File: src/rtl/uart_pkg.sv
// uart_pkg: constants, receiver state type and baud divisor helper used by
// uart_rx and uart_baud_gen.
//   OVERSAMPLE : ticks per serial bit
//   SAMPLE_MID : centre tick of a bit; the ticks on either side of it are
//                also sampled for the majority vote
//   rx_state_t : receiver FSM states
//   calc_div   : clocks per oversampling tick, rounded to nearest
package uart_pkg;

  localparam int OVERSAMPLE = 16;
  localparam int SAMPLE_MID = 8;

  typedef enum logic [2:0] {
    IDLE   = 3'd0,
    START  = 3'd1,
    DATA   = 3'd2,
    PARITY = 3'd3,
    STOP   = 3'd4,
    BREAK  = 3'd5
  } rx_state_t;

  // round(clk_freq / (baud_rate * OVERSAMPLE)). A result below 1 means the
  // clock is too slow for the requested rate.
  function automatic int calc_div(input int clk_freq, input int baud_rate);
    longint den;
    den = longint'(baud_rate) * longint'(OVERSAMPLE);
    if (den <= 0) return 0;
    return int'((longint'(clk_freq) + den / 2) / den);
  endfunction

endpackage

File: src/rtl/uart_baud_gen.sv
// uart_baud_gen: oversampling tick generator.
//   sys_clk   : system clock, rising edge
//   sys_rst_n : asynchronous active-low reset
//   en        : counter runs while high, holds at 0 while low
//   restart   : synchronous restart, counter back to 0 (wins over en)
//   tick      : one-cycle strobe every DIV clocks while enabled
module uart_baud_gen
  import uart_pkg::*;
#(
  parameter int CLK_FREQ  = 50_000_000,
  parameter int BAUD_RATE = 115200
) (
  input  logic sys_clk,
  input  logic sys_rst_n,
  input  logic en,
  input  logic restart,
  output logic tick
);

  localparam int DIV = calc_div(CLK_FREQ, BAUD_RATE);
  localparam int CW  = (DIV > 1) ? $clog2(DIV) : 1;
  localparam logic [CW-1:0] LAST = CW'(DIV - 1);

  if (DIV < 1) begin : g_div_check
    $error("uart_baud_gen: CLK_FREQ too low for BAUD_RATE (DIV < 1)");
  end

  logic [CW-1:0] cnt;

  always_ff @(posedge sys_clk or negedge sys_rst_n) begin
    if (!sys_rst_n) begin
      cnt  <= '0;
      tick <= 1'b0;
    end else if (restart || !en) begin
      cnt  <= '0;
      tick <= 1'b0;
    end else if (cnt == LAST) begin
      cnt  <= '0;
      tick <= 1'b1;
    end else begin
      cnt  <= cnt + 1'b1;
      tick <= 1'b0;
    end
  end

endmodule

File: src/rtl/uart_rx.sv
// uart_rx: asynchronous serial receiver, 8N1 by default, 8E1 when the
// macro UART_RX_PARITY_EN is defined.
//   sys_clk           : system clock, rising edge
//   sys_rst_n         : asynchronous active-low reset
//   uart_rxd_i        : serial line, idle high, asynchronous
//   uart_rx_valid_o   : one-cycle strobe, byte received
//   uart_rxdata_o     : received byte, updated only with the valid strobe
//   uart_frame_err_o  : one-cycle strobe, stop bit sampled low
//   uart_parity_err_o : one-cycle strobe, even parity mismatch (0 in 8N1)
//   dbg_state         : current FSM state
//
// Handshake: the three strobes are mutually exclusive, at most one per
// frame, and there is no backpressure; the consumer must take
// uart_rxdata_o in the cycle uart_rx_valid_o is high.
module uart_rx
  import uart_pkg::*;
#(
  parameter int CLK_FREQ  = 50_000_000,
  parameter int BAUD_RATE = 115200
) (
  input  logic       sys_clk,
  input  logic       sys_rst_n,
  input  logic       uart_rxd_i,
  output logic       uart_rx_valid_o,
  output logic [7:0] uart_rxdata_o,
  output logic       uart_frame_err_o,
  output logic       uart_parity_err_o,
  output rx_state_t  dbg_state
);

  localparam logic [4:0] T_FIRST = 5'(SAMPLE_MID - 1);
  localparam logic [4:0] T_MID   = 5'(SAMPLE_MID);
  localparam logic [4:0] T_LAST  = 5'(SAMPLE_MID + 1);
  localparam logic [4:0] T_END   = 5'(OVERSAMPLE);

  // Synchronizer plus one history flop for falling-edge detection. All
  // reset to 1 so reset release on an idle line never looks like a start.
  logic rxd_meta, rxd_sync, rxd_prev;

  always_ff @(posedge sys_clk or negedge sys_rst_n) begin
    if (!sys_rst_n) begin
      rxd_meta <= 1'b1;
      rxd_sync <= 1'b1;
      rxd_prev <= 1'b1;
    end else begin
      rxd_meta <= uart_rxd_i;
      rxd_sync <= rxd_meta;
      rxd_prev <= rxd_sync;
    end
  end

  rx_state_t  state;
  logic       start_det, baud_en, tick;
  logic [3:0] tick_cnt;   // ticks already seen in the current bit
  logic [4:0] tick_num;   // 1-based number of the tick being taken now
  logic [2:0] bit_cnt;
  logic [7:0] shift;
  logic [1:0] early;      // samples from the first two vote ticks
  logic       vote, at_sample, at_end;
  logic       valid, frame_err;
  logic [7:0] rxdata;

`ifdef UART_RX_PARITY_EN
  logic parity_bad, parity_err;
`endif

  assign start_det = (state == IDLE) && rxd_prev && !rxd_sync;
  assign baud_en   = (state != IDLE);

  uart_baud_gen #(
    .CLK_FREQ (CLK_FREQ),
    .BAUD_RATE(BAUD_RATE)
  ) u_baud_gen (
    .sys_clk  (sys_clk),
    .sys_rst_n(sys_rst_n),
    .en       (baud_en),
    .restart  (start_det),
    .tick     (tick)
  );

  // Ticks are numbered 1..16 from the start edge, so the vote window
  // 7/8/9 straddles the bit centre and the decision lands on tick 9.
  assign tick_num  = {1'b0, tick_cnt} + 5'd1;
  assign at_sample = tick && (tick_num == T_LAST);
  assign at_end    = tick && (tick_num == T_END);
  assign vote      = (early[0] & early[1]) | (early[0] & rxd_sync) |
                     (early[1] & rxd_sync);

  always_ff @(posedge sys_clk or negedge sys_rst_n) begin
    if (!sys_rst_n) begin
      state     <= IDLE;
      tick_cnt  <= '0;
      bit_cnt   <= '0;
      shift     <= '0;
      early     <= '0;
      valid     <= 1'b0;
      frame_err <= 1'b0;
      rxdata    <= '0;
`ifdef UART_RX_PARITY_EN
      parity_bad <= 1'b0;
      parity_err <= 1'b0;
`endif
    end else begin
      valid     <= 1'b0;
      frame_err <= 1'b0;
`ifdef UART_RX_PARITY_EN
      parity_err <= 1'b0;
`endif

      if (state != IDLE && state != BREAK && tick) begin
        tick_cnt <= at_end ? 4'd0 : tick_cnt + 4'd1;
        if (tick_num == T_FIRST) early[0] <= rxd_sync;
        if (tick_num == T_MID)   early[1] <= rxd_sync;
      end

      case (state)
        IDLE: begin
          if (start_det) begin
            state    <= START;
            tick_cnt <= '0;
            bit_cnt  <= '0;
          end
        end

        START: begin
          if (at_sample && vote) state <= IDLE;  // false start
          else if (at_end)       state <= DATA;
        end

        DATA: begin
          if (at_sample) shift <= {vote, shift[7:1]};
          if (at_end) begin
            bit_cnt <= bit_cnt + 3'd1;
            if (bit_cnt == 3'd7) begin
`ifdef UART_RX_PARITY_EN
              state <= PARITY;
`else
              state <= STOP;
`endif
            end
          end
        end

`ifdef UART_RX_PARITY_EN
        PARITY: begin
          // Even parity: data bits plus parity bit must XOR to 0.
          if (at_sample) parity_bad <= vote ^ (^shift);
          if (at_end)    state <= STOP;
        end
`endif

        // Leave as soon as the stop bit is decided so the next start edge
        // is caught with about half a bit of margin.
        STOP: begin
          if (at_sample) begin
            if (vote) begin
`ifdef UART_RX_PARITY_EN
              if (parity_bad) begin
                parity_err <= 1'b1;
              end else begin
                valid  <= 1'b1;
                rxdata <= shift;
              end
`else
              valid  <= 1'b1;
              rxdata <= shift;
`endif
              state <= IDLE;
            end else begin
              frame_err <= 1'b1;
              state     <= BREAK;
            end
          end
        end

        // A held-low line yields one frame error; wait for it to go high.
        BREAK: begin
          if (rxd_sync) state <= IDLE;
        end

        default: state <= IDLE;
      endcase
    end
  end

  assign uart_rx_valid_o  = valid;
  assign uart_rxdata_o    = rxdata;
  assign uart_frame_err_o = frame_err;
  assign dbg_state        = state;

`ifdef UART_RX_PARITY_EN
  assign uart_parity_err_o = parity_err;
`else
  assign uart_parity_err_o = 1'b0;
`endif

endmodule

File: config.mk
export PLATFORM = asap7
export DESIGN_NAME = uart_rx
export DESIGN_NICKNAME = d
export VERILOG_FILES = /design/src/rtl/uart_pkg.sv /design/src/rtl/uart_baud_gen.sv /design/src/rtl/uart_rx.sv
export SDC_FILE = /design/constraint.sdc
export NUM_CORES = 1
export LEC_CHECK = 0
export BUFFER_PORTS_ARGS = -buffer_cell BUFx2_ASAP7_75t_R
export CORE_MARGIN = 1.2
export CORE_UTILIZATION = 45
export CORNER = TC
export CTS_BUF_LIST = BUFx4_ASAP7_75t_R
export CTS_CLUSTER_DIAMETER = 8
export DETAILED_ROUTE_END_ITERATION = 6
export GPL_TIMING_DRIVEN = 0
export MAX_ROUTING_LAYER = M5
export PLACE_DENSITY = 0.69
export SYNTH_ARGS = -nofsm -noshare
export SYNTH_HDL_FRONTEND = slang
export SYNTH_SLANG_ARGS = --single-unit
File: constraint.sdc
# times in ps, capacitances in fF
create_clock -name sys_clk -period 385 [get_ports sys_clk]
set_clock_uncertainty 5 [all_clocks]
set_input_delay 19.25 -clock sys_clk [delete_from_list [all_inputs] [get_ports sys_clk]]
set_output_delay 19.25 -clock sys_clk [all_outputs]
set_load 1 [all_outputs]
==> results of run 1 <==
[power by group through the flow]
stage	registers, mW	logic, mW	clock network [mW]
3_3_place_gp	0.110	0.148	0
5_1_grt	0.109	0.158	0.0669
4_1_cts	0.108	0.151	0.0640
2_1_floorplan	0.109	0.130	0
3_5_place_dp	0.111	0.149	0
6_report	0.108	0.150	0.0620
[registers in the layout, summed over array words and instances (netlist names)]
register / cells
bit_cnt: 3
dbg_state: 3
early: 2
rxd_meta: 1
rxd_prev: 1
rxd_sync: 1
shift: 8
tick_cnt: 4
u_baud_gen.cnt: 5
u_baud_gen.tick: 1
uart_frame_err_o: 1
uart_rx_valid_o: 1
uart_rxdata_o: 8
[layout by cell type (no fill, tap or decap)]
cell         Yosys  routed
NOR3x1           1       1
OA211x2          2       2
AND3x1          17      17
BUFx2            3      22
TIEHIx1          1      39
INVx1           21      21
OR4x2            1       1
NAND3x1          1       1
AND4x1           1       1
BUFx3            4       4
OR5x1            3       3
OR4x1            2       2
OR2x2            4       4
AO21x1           4       4
TIELOx1          1       1
XNOR2x1          2       2
NOR2x1           4       4
NOR2x2           1       1
AO22x1           1       1
BUFx4            0       5
OA21x2          18      18
BUFx6f           3       3
DFFASRHQNx1     39      39
AOI21x1          8       8
XOR2x2           2       2
AOI22x1          1       1
OAI21x1          6       6
AO221x1          1       1
BUFx12f          1       1
OR3x1            8       8
NAND2x1         16      16
AND2x2           5       5
MAJx2            1       1
INVx2            3       5
AND2x4           2       2
[cells in the mapped netlist]
master / count
TIEHIx1: 1
AO221x1: 1
NOR2x2: 1
AND3x1: 17
AO21x1: 4
BUFx3: 4
AND2x2: 5
OA21x2: 18
OAI21x1: 6
TIELOx1: 1
BUFx2: 3
AOI21x1: 8
MAJx2: 1
OR2x2: 4
NOR2x1: 4
INVx1: 21
AND2x4: 2
NAND2x1: 16
AO22x1: 1
OR3x1: 8
XOR2x2: 2
DFFASRHQNx1: 39
OR4x1: 2
BUFx12f: 1
OR4x2: 1
NOR3x1: 1
INVx2: 3
AND4x1: 1
BUFx6f: 3
OR5x1: 3
AOI22x1: 1
OA211x2: 2
XNOR2x1: 2
NAND3x1: 1
[routing by layer]
metal / up-vias / GRT usage / wire [um]
M5: 0 / 0.01716 / 9
M3: 66 / 0.1136 / 234
M7: - / - / 0
M6: 0 / - / 0
M1: 701 / - / -
M2: 979 / 0.1177 / 170
M4: 11 / 0.01728 / 24
[per-stage QoR]
| stage | hold slack (ps) | util | instances |
|---|---|---|---|
| 5_1_grt | 7.454 | 0.5491 | 310 |
| 2_1_floorplan | -12.42 | - | 226 |
| 3_3_place_gp | 19.74 | 0.5344 | 299 |
| 3_5_place_dp | 19.85 | 0.5344 | 299 |
| 4_1_cts | 4.771 | 0.5491 | 310 |
| 6_report | 2.643 | 0.5491 | 310 |
[critical path: cells and delay by family (launching register included)]
family                    cells  cell delay (ps)
xor gates and xnor gates      1               23
DFF                           1               63
buffers and inverters         1               25
and+or+nand+nor               4              147
[logic make-up after synthesis]
group | count (synthesis) | synth area share
fa+ha+maj | 1 | 0.004562
xor+xnor | 4 | 0.02331
compound gates | 41 | 0.1556
flops | 39 | 0.5139
other cells | 2 | 0.003041
buf+inv | 35 | 0.08211
simple gates | 66 | 0.2174
[worst paths after layout]
kind / startpoint / end / slack [ps] / depth (start not counted)
max in group asynchronous: sys_rst_n / rxd_meta$_DFF_PN1_ / 297 / 2
worst min register to register: rxd_meta$_DFF_PN1_ / rxd_sync$_DFF_PN1_ / 39 / 1
worst max-delay path: tick_cnt[1]$_DFF_PN0_ / bit_cnt[1]$_DFFE_PN0P_ / 105 / 6
worst max register to register: tick_cnt[1]$_DFF_PN0_ / bit_cnt[1]$_DFFE_PN0P_ / 105 / 6
worst min-delay path: sys_rst_n / u_baud_gen.cnt[1]$_DFF_PN0_ / 3 / 2
min in group sys_clk: uart_rxd_i / rxd_meta$_DFF_PN1_ / 10 / 4
[repair_timing]
action	CTS	global route
gates resized for setup	0	0
hold buffers	4	0
hold endpoints to repair	37	0
[area by class of cell]
cell class | instances | share of cell area
multi-input cells | 112 | 0.3379
well taps | 58 | 0.04955
plain buffers | 11 | 0.03716
clock buffers | 5 | 0.01495
clock inverters | 2 | 0.003417
repair buffers | 19 | 0.04058
flip-flops and latches | 39 | 0.4331
inverters | 24 | 0.03204
tie cells | 40 | 0.05126
==> run_results.csv, run 1 <==
group,metric,value,unit
run_status,status,"completed",
pwr,internal-power,197.3,uW
grt,grt_pass1_wl,764,um
sta,rsz0062_at_grt,"no",
clock_tree,clockRootBuffer,"BUFx4",
place,pre_cts_ws,106.7,ps
floorplan,initial_core_util,0.4628,
routing,drcViolationCount,0,
synthesis,yosys_warnings,1,
pwr,ir_drop,2344,uV
clock_tree,clock-sinks,39,
place,port_buffers,15,
routing,vias_per_cell,5.668,
final_layout,multiInputGateArea,11.53,um^2
setup_path,critPathKind,"flop to flop",
sta,worstMarginPinSlew,174.4,ps
pwr,comb_power_share,0.468,
floorplan,dieWidth,10.40,um
floorplan,io_pins,17,
sta,maxSlewHeadroom,0.4549,
routing,first_pass_iters,3,
final_layout,seq_area,14.78,um^2
clock_tree,clk_pin_slew,23,ps
setup_path,crit_required,421,ps
synthesis,syn_inst,188,
pwr,switching_share,0.3835,
clock_tree,cts_htree_levels,2,
routing,drt_iter0_drc,49,
setup_path,critPathMaxFanout,7,
setup_path,path_cells,"BUFx6f -> OR5x1 -> OR4x2 -> NOR2x2 -> XNOR2x1 -> AND2x4",
clock_tree,clk_latency,55,ps
floorplan,num_rows,29,
synthesis,netlist_area,28.77,um^2
final_layout,fillers,359,
run,max-cap-violations,0,
clock_tree,cts_buffers,5,
floorplan,die_y,10.40,um
routing,antenna_left,0,
synthesis,ys_seq_area_frac,0.5139,
clock_tree,clock_path_buffers,2,
final_layout,finalNetCount,255,
pwr,power,320.2,uW
sta,fmax,3.576,GHz
final_layout,syn2layout_area_growth,18.65,%
pwr,p_leak,25.63,nW
worst_hold_path,hold_path.class,"primary input to asynchronous set/reset pin",
synthesis,synth_area_leaders,"DFFASRHQNx1 (51%), OA21x2 (6.4%), AND3x1 (5.2%)",
grt,grt_max_degree,40,
synthesis,synth_top_area_share,0.5139,
setup_path,worst_setup_path_end_kind,"flop",
synthesis,yosys.area.top_type,"DFFASRHQNx1",
place,hpwlAfterDp,324.6,um
sta,setup_viol,0,
pwr,p_switching,122.8,uW
sta,period_share,0.7263,
setup_path,start_kind,"flop",
sta,period_minus_slack,279.6,ps
synthesis,syn_avg_cell_area,0.1530,um^2
floorplan,die_area,108.1,um^2
clock_tree,cts_setup_buffers,0,
sta,hold_viol,0,
pwr,seqPwrFrac,0.338,
sta,maxSlewViolCount,0,
routing,via_count,1757,
place,gp_congestion,0.5619,
final_layout,post_route_cells_drive_above_1_share,0.3016,
setup_path,arrival,315,ps
routing,totalWireLength,438,um
setup_path,slowest_delay,63,ps
clock_tree,tritoncts,"built",
floorplan,core_region_area,62.15,um^2
grt,overflow,0,
sta,final.setup.tns,0,ps
final_layout,num_antenna_cells,0,
routing,wl_per_cell,1.413,um
synthesis,ys_ff_latch,39,
setup_path,cp_slowest_cell,"DFFASRHQNx1",
sta,layout_setup_ws,105.4,ps
synthesis,synthDistinctLibCells,34,
final_layout,fin_area,34.13,um^2
grt,track_usage,0.07105,
grt,grt_pass1_vias,1730,
place,dpl_cell_area,33.21,um^2
pwr,power.density,9380,nW/um^2
pwr,clockPowerShare,0.194,
Power figures use the tool's default switching activity.
==> run 2: changes to the inputs <==
==> constraint.sdc (replaced) <==
# times in ps, capacitances in fF
create_clock -name sys_clk -period 287 [get_ports sys_clk]
set_clock_uncertainty 5 [all_clocks]
set_input_delay 14.35 -clock sys_clk [delete_from_list [all_inputs] [get_ports sys_clk]]
set_output_delay 14.35 -clock sys_clk [all_outputs]
set_load 1 [all_outputs]
==> run 2 against run 1 <==
Net effect:
- register-to-register slack worse by 95 ps
- non-clock buffer count up 2
- die area unchanged
- global-route usage about the same
- cell count up 0.65%
- via count up 3.5%
- core utilization up 0.23 points
- flip-flop and latch count unchanged
- wire length up 1.6%
- clock power up 35%
- critical path type unchanged
- highest routed layer unchanged
==> run_results.csv, run 2 (synthesis gave the netlist of run 1 again) <==
group,metric,value,unit
run_status,status,"completed",
grt,grt_pass1_wl,767,um
floorplan,core_region_area,62.15,um^2
pwr,power.density,12560,nW/um^2
sta,hold_viol,0,
grt,track_usage,0.07139,
clock_tree,clock-sinks,39,
sta,timing.hold.ws,4.813,ps
routing,wl_per_cell,1.426,um
clock_tree,cts_buffers,5,
run,max-cap-violations,0,
floorplan,die_area,108.1,um^2
floorplan,dieWidth,10.40,um
place,place_inst,299,
grt,overflow,0,
clock_tree,clockRootBuffer,"BUFx4",
floorplan,num_rows,29,
floorplan,die_y,10.40,um
sta,period_minus_slack,276.2,ps
sta,fmax,3.621,GHz
place,port_buffers,15,
place,gp_congestion,0.5619,
worst_hold_path,hold_path.class,"primary input to flop",
setup_path,arrival,312,ps
setup_path,crit_required,323,ps
sta,layout_setup_ws,10.83,ps
clock_tree,tritoncts,"built",
final_layout,fin_util,0.5515,
clock_tree,cts_htree_levels,2,
clock_tree,clk_latency,55,ps
sta,rsz0062_at_grt,"no",
place,hpwlAfterDp,324.6,um
final_layout,syn2layout_area_growth,19.16,%
grt,grt_max_degree,39,
final_layout,most-common-layout-cells,"DFFASRHQNx1 (39), TIEHIx1 (39), BUFx2 (24)",
routing,totalWireLength,445,um
clock_tree,clk_pin_slew,21,ps
pwr,p_leak,25.77,nW
sta,worstMarginPinSlew,173.7,ps
floorplan,io_pins,17,
final_layout,fin_area,34.28,um^2
setup_path,r2r_slack,11,ps
final_layout,num_antenna_cells,0,
sta,maxSlewViolCount,0,
final_layout,final_cells,312,
routing,antenna_left,0,
setup_path,start_kind,"flop",
setup_path,path_cells,"BUFx6f -> OR5x1 -> OR4x2 -> NOR2x2 -> XNOR2x1 -> AND2x4",
grt,grt_pass1_vias,1740,
setup_path,cp_slowest_cell,"DFFASRHQNx1",
clock_tree,clock_path_buffers,2,
sta,setup_viol,0,
final_layout,finalNetCount,257,
sta,final.setup.tns,0,ps
pwr,ir_drop,3155,uV
routing,drt_iter0_drc,43,
place,dpl_cell_area,33.21,um^2
routing,via_count,1819,
floorplan,initial_core_util,0.4628,
setup_path,critPathMaxFanout,7,
final_layout,post_route_cells_drive_above_1_share,0.3071,
routing,vias_per_cell,5.830,
routing,drcViolationCount,0,
setup_path,worst-path-buf-inv,1,
sta,maxSlewHeadroom,0.4570,
pwr,power,430.6,uW
sta,period_share,0.9623,
setup_path,critPathKind,"flop to flop",
setup_path,crit_family,"simple AND/OR/NAND/NOR gates",
routing,first_pass_iters,2,
setup_path,worst_setup_path_end_kind,"flop",
place,pre_cts_ws,8.661,ps
clock_tree,cts_setup_buffers,0,
setup_path,slowest_delay,63,ps
run 2: changes by cell type in the layout (fill, tap and decap cells not counted), sizes merged:
cell | before | now
BUF | 35 | 37
run 2: worst paths after layout:
path / from / end / depth (start not counted)
max in group asynchronous: sys_rst_n / u_baud_gen.cnt[1]$_DFF_PN0_ / 4
hold / removal: uart_rxd_i / rxd_meta$_DFF_PN1_ / 4
setup / recovery: tick_cnt[1]$_DFF_PN0_ / bit_cnt[1]$_DFFE_PN0P_ / 6
setup reg to reg: tick_cnt[1]$_DFF_PN0_ / bit_cnt[1]$_DFFE_PN0P_ / 6
min in group asynchronous: sys_rst_n / bit_cnt[0]$_DFFE_PN0P_ / 3
hold reg to reg: rxd_meta$_DFF_PN1_ / rxd_sync$_DFF_PN1_ / 1
run 2: timing repair:
action                     CTS  global route
hold endpoints to repair    37             0
resized for setup            0             0
hold buffers                 6             0
setup endpoints to repair    0             1
run 2: layout make-up:
| class | instances | area, um^2 |
|---|---|---|
| buffer | 11 | 1.268 |
| tap | 58 | 1.691 |
| fill | 362 | 27.88 |
| multi-input combinational | 112 | 11.53 |
| timing repair buffer | 21 | 1.531 |
| clock buffer | 5 | 0.5103 |
| tie | 40 | 1.750 |
| clock inverter | 2 | 0.1166 |
| sequential | 39 | 14.78 |
| inverter | 24 | 1.094 |
run 2: worst min-delay path: cells and delay by family:
kind | cells | cell delay [ps]
buf+inv | 4 | 66
run 2: report_power, final:
group          internal, mW  total (mW)  switching [mW]
Clock                0.0334      0.0836          0.0502
Sequential            0.131       0.145          0.0140
Combinational         0.100       0.202           0.101
Total                 0.265       0.431           0.165
run 2: metal layers:
metal,vias to the layer above,routed length (um),global-route usage
M3,80,234,0.1138
M4,11,28,0.01728
M2,1023,172,0.1180
M7,-,0,-
M1,705,-,-
M5,0,10,0.01793
M6,0,0,-
==> run 3: changes to the inputs <==
--- a/config.mk
+++ b/config.mk
@@ -6,10 +6,8 @@
 export NUM_CORES = 1
 export LEC_CHECK = 0
 export BUFFER_PORTS_ARGS = -buffer_cell BUFx2_ASAP7_75t_R
-export CORE_MARGIN = 1.2
 export CORE_UTILIZATION = 45
 export CORNER = TC
-export CTS_BUF_LIST = BUFx4_ASAP7_75t_R
 export CTS_CLUSTER_DIAMETER = 8
 export DETAILED_ROUTE_END_ITERATION = 6
 export GPL_TIMING_DRIVEN = 0
==> run 3 against run 2 <==
Net effect:
- combinational power barely moved
- flip-flop and latch count did not move
- the run now ends with hold timing unresolved
- wire length shrank 2.9%
- clock power rose by 15%
- clock-buffer cell count up 2
- critical path depth unchanged
- largest cell class unchanged
- core utilization increased by 0.16 points
- non-clock buffer count is 1 lower
- register-to-register slack got worse by 4 ps
- die area shrank 7.5%
- sequential power about the same
- highest routed layer unchanged
==> run_results.csv, run 3 (synthesis gave the netlist of run 1 again) <==
group,metric,value,unit
place,dpl_cell_area,33.21,um^2
routing,drcViolationCount,0,
clock_tree,cts_setup_buffers,0,
floorplan,core_region_area,62.15,um^2
sta,final.setup.tns,0,ps
grt,grt_pass1_vias,1632,
setup_path,arrival,314,ps
pwr,switching_share,0.3813,
clock_tree,clockRootBuffer,"BUFx2",
setup_path,worst-path-buf-inv,1,
place,gp_congestion,0.5341,
grt,grt_pass1_wl,737,um
run,max-cap-violations,0,
floorplan,die_y,9.995,um
setup_path,cp_slowest_cell,"DFFASRHQNx1",
sta,maxSlewViolCount,0,
routing,wl_per_cell,1.385,um
grt,track_usage,0.07506,
routing,vias_per_cell,5.676,
sta,setup_viol,0,
run_status,violations,"hold timing",
setup_path,path_cells,"BUFx6f -> OR5x1 -> OR4x2 -> NOR2x2 -> XNOR2x1 -> AND2x4",
floorplan,dieWidth,9.995,um
clock_tree,clock_path_buffers,2,
worst_hold_path,hold_path.class,"primary input to asynchronous set/reset pin",
setup_path,crit_family,"simple AND/OR/NAND/NOR gates",
sta,timing.hold.ws,-1.064,ps
pwr,seqPwrFrac,0.326,
floorplan,io_pins,17,
sta,fmax,3.568,GHz
pwr,internal-power,273.5,uW
pwr,p_leak,25.92,nW
clock_tree,tritoncts,"built",
setup_path,crit_required,321,ps
place,hpwlAfterDp,305.5,um
pwr,power.density,12860,nW/um^2
pwr,clockPowerShare,0.217,
setup_path,critPathMaxFanout,7,
run_status,status,"complete, but fails checks",
routing,totalWireLength,432,um
sta,hold_viol,2,
final_layout,syn2layout_area_growth,19.51,%
sta,period_share,0.9766,
setup_path,start_kind,"flop",
floorplan,initial_core_util,0.4628,
final_layout,num_antenna_cells,0,
routing,drt_iter0_drc,78,
pwr,ir_drop,3424,uV
floorplan,num_rows,29,
floorplan,die_area,99.90,um^2
clock_tree,cts_resized,0,
sta,maxSlewHeadroom,0.4590,
clock_tree,cts_buffers,5,
final_layout,finalNetCount,256,
clock_tree,clk_pin_slew,37,ps
place,port_buffers,15,
sta,rsz0062_at_grt,"no",
final_layout,fillers,342,
sta,period_minus_slack,280.3,ps
clock_tree,clock-sinks,39,
clock_tree,clk_latency,54,ps
routing,first_pass_iters,3,
pwr,p_switching,168.6,uW
setup_path,slowest_delay,67,ps
grt,overflow,0,
grt,grt_max_degree,40,
routing,via_count,1771,
setup_path,worst_setup_path_end_kind,"flop",
sta,worstMarginPinSlew,173.1,ps
clock_tree,cts_htree_levels,2,
final_layout,post_route_cells_drive_above_1_share,0.3071,
final_layout,most-common-layout-cells,"DFFASRHQNx1 (39), TIEHIx1 (39), BUFx2 (28)",
pwr,comb_power_share,0.458,
routing,antenna_left,0,
setup_path,critPathKind,"flop to flop",
final_layout,fin_area,34.38,um^2
==> run 3: changes by cell type in the layout (fill, tap and decap cells not counted) <==
cell	previous run	this run
BUFx4	5	0
BUFx2	24	28
BUFx8	0	2
INVx2	5	3
INVx4	0	1
==> run 3: worst paths after layout <==
path | start | to | slack [ps] | cells past startpoint
min | sys_rst_n | u_baud_gen.cnt[1]$_DFF_PN0_ | -1 | 2
max reg2reg | tick_cnt[1]$_DFF_PN0_ | bit_cnt[1]$_DFFE_PN0P_ | 7 | 6
min in group sys_clk | uart_rxd_i | rxd_meta$_DFF_PN1_ | 18 | 5
max | tick_cnt[1]$_DFF_PN0_ | bit_cnt[1]$_DFFE_PN0P_ | 7 | 6
max in group asynchronous | sys_rst_n | rxd_meta$_DFF_PN1_ | 202 | 2
min reg2reg | rxd_meta$_DFF_PN1_ | rxd_sync$_DFF_PN1_ | 36 | 1
==> run 3: power groups by stage <==
stage	Combinational [mW]	Sequential [mW]	Clock, mW
final	0.202	0.144	0.0958
after CTS	0.202	0.144	0.0980
after detailed placement	0.200	0.148	0
after global routing	0.213	0.145	0.102
after global placement	0.198	0.148	0
after floorplan	0.175	0.147	0
==> run 3: timing repair <==
action                                 CTS  global route
endpoints found under the hold margin   37             0
setup endpoints to repair                0             1
hold buffers                             5             0
==> run 3: area by class of cell <==
class | instances | area [um^2] | share of cell area
Inverter | 24 | 1.094 | 0.03181
Multi-Input combinational cell | 112 | 11.53 | 0.3355
Timing Repair Buffer | 20 | 1.458 | 0.04241
Buffer | 11 | 1.268 | 0.03690
Tap cell | 58 | 1.691 | 0.04919
Sequential cell | 39 | 14.78 | 0.4300
Clock inverter | 1 | 0.08748 | 0.002545
Tie cell | 40 | 1.750 | 0.05089
Clock buffer | 7 | 0.7144 | 0.02078
==> run 3: layer usage <==
layer  track usage  up-vias  routed length, um  share of wire
M7               -        -                  0              0
M1               -      704                  -              -
M5         0.01328        0                  7          0.016
M3          0.1175       72                228           0.53
M2          0.1272      985                165           0.38
M6               -        0                  0              0
M4         0.02219       10                 30          0.069
==> run 3: stage by stage <==
stage	power [mW]	hold WS (ps)	worst slack [ps]	util	cells
3_3_place_gp	0.3461	14.82	9.842	0.5344	299
4_1_cts	0.4441	0.9126	2.854	0.5531	312
2_1_floorplan	0.3216	-17.32	18.84	-	226
6_report	0.4421	-1.064	6.720	0.5531	312
5_1_grt	0.4597	2.414	1.411	0.5531	312
3_5_place_dp	0.3480	14.83	9.803	0.5344	299
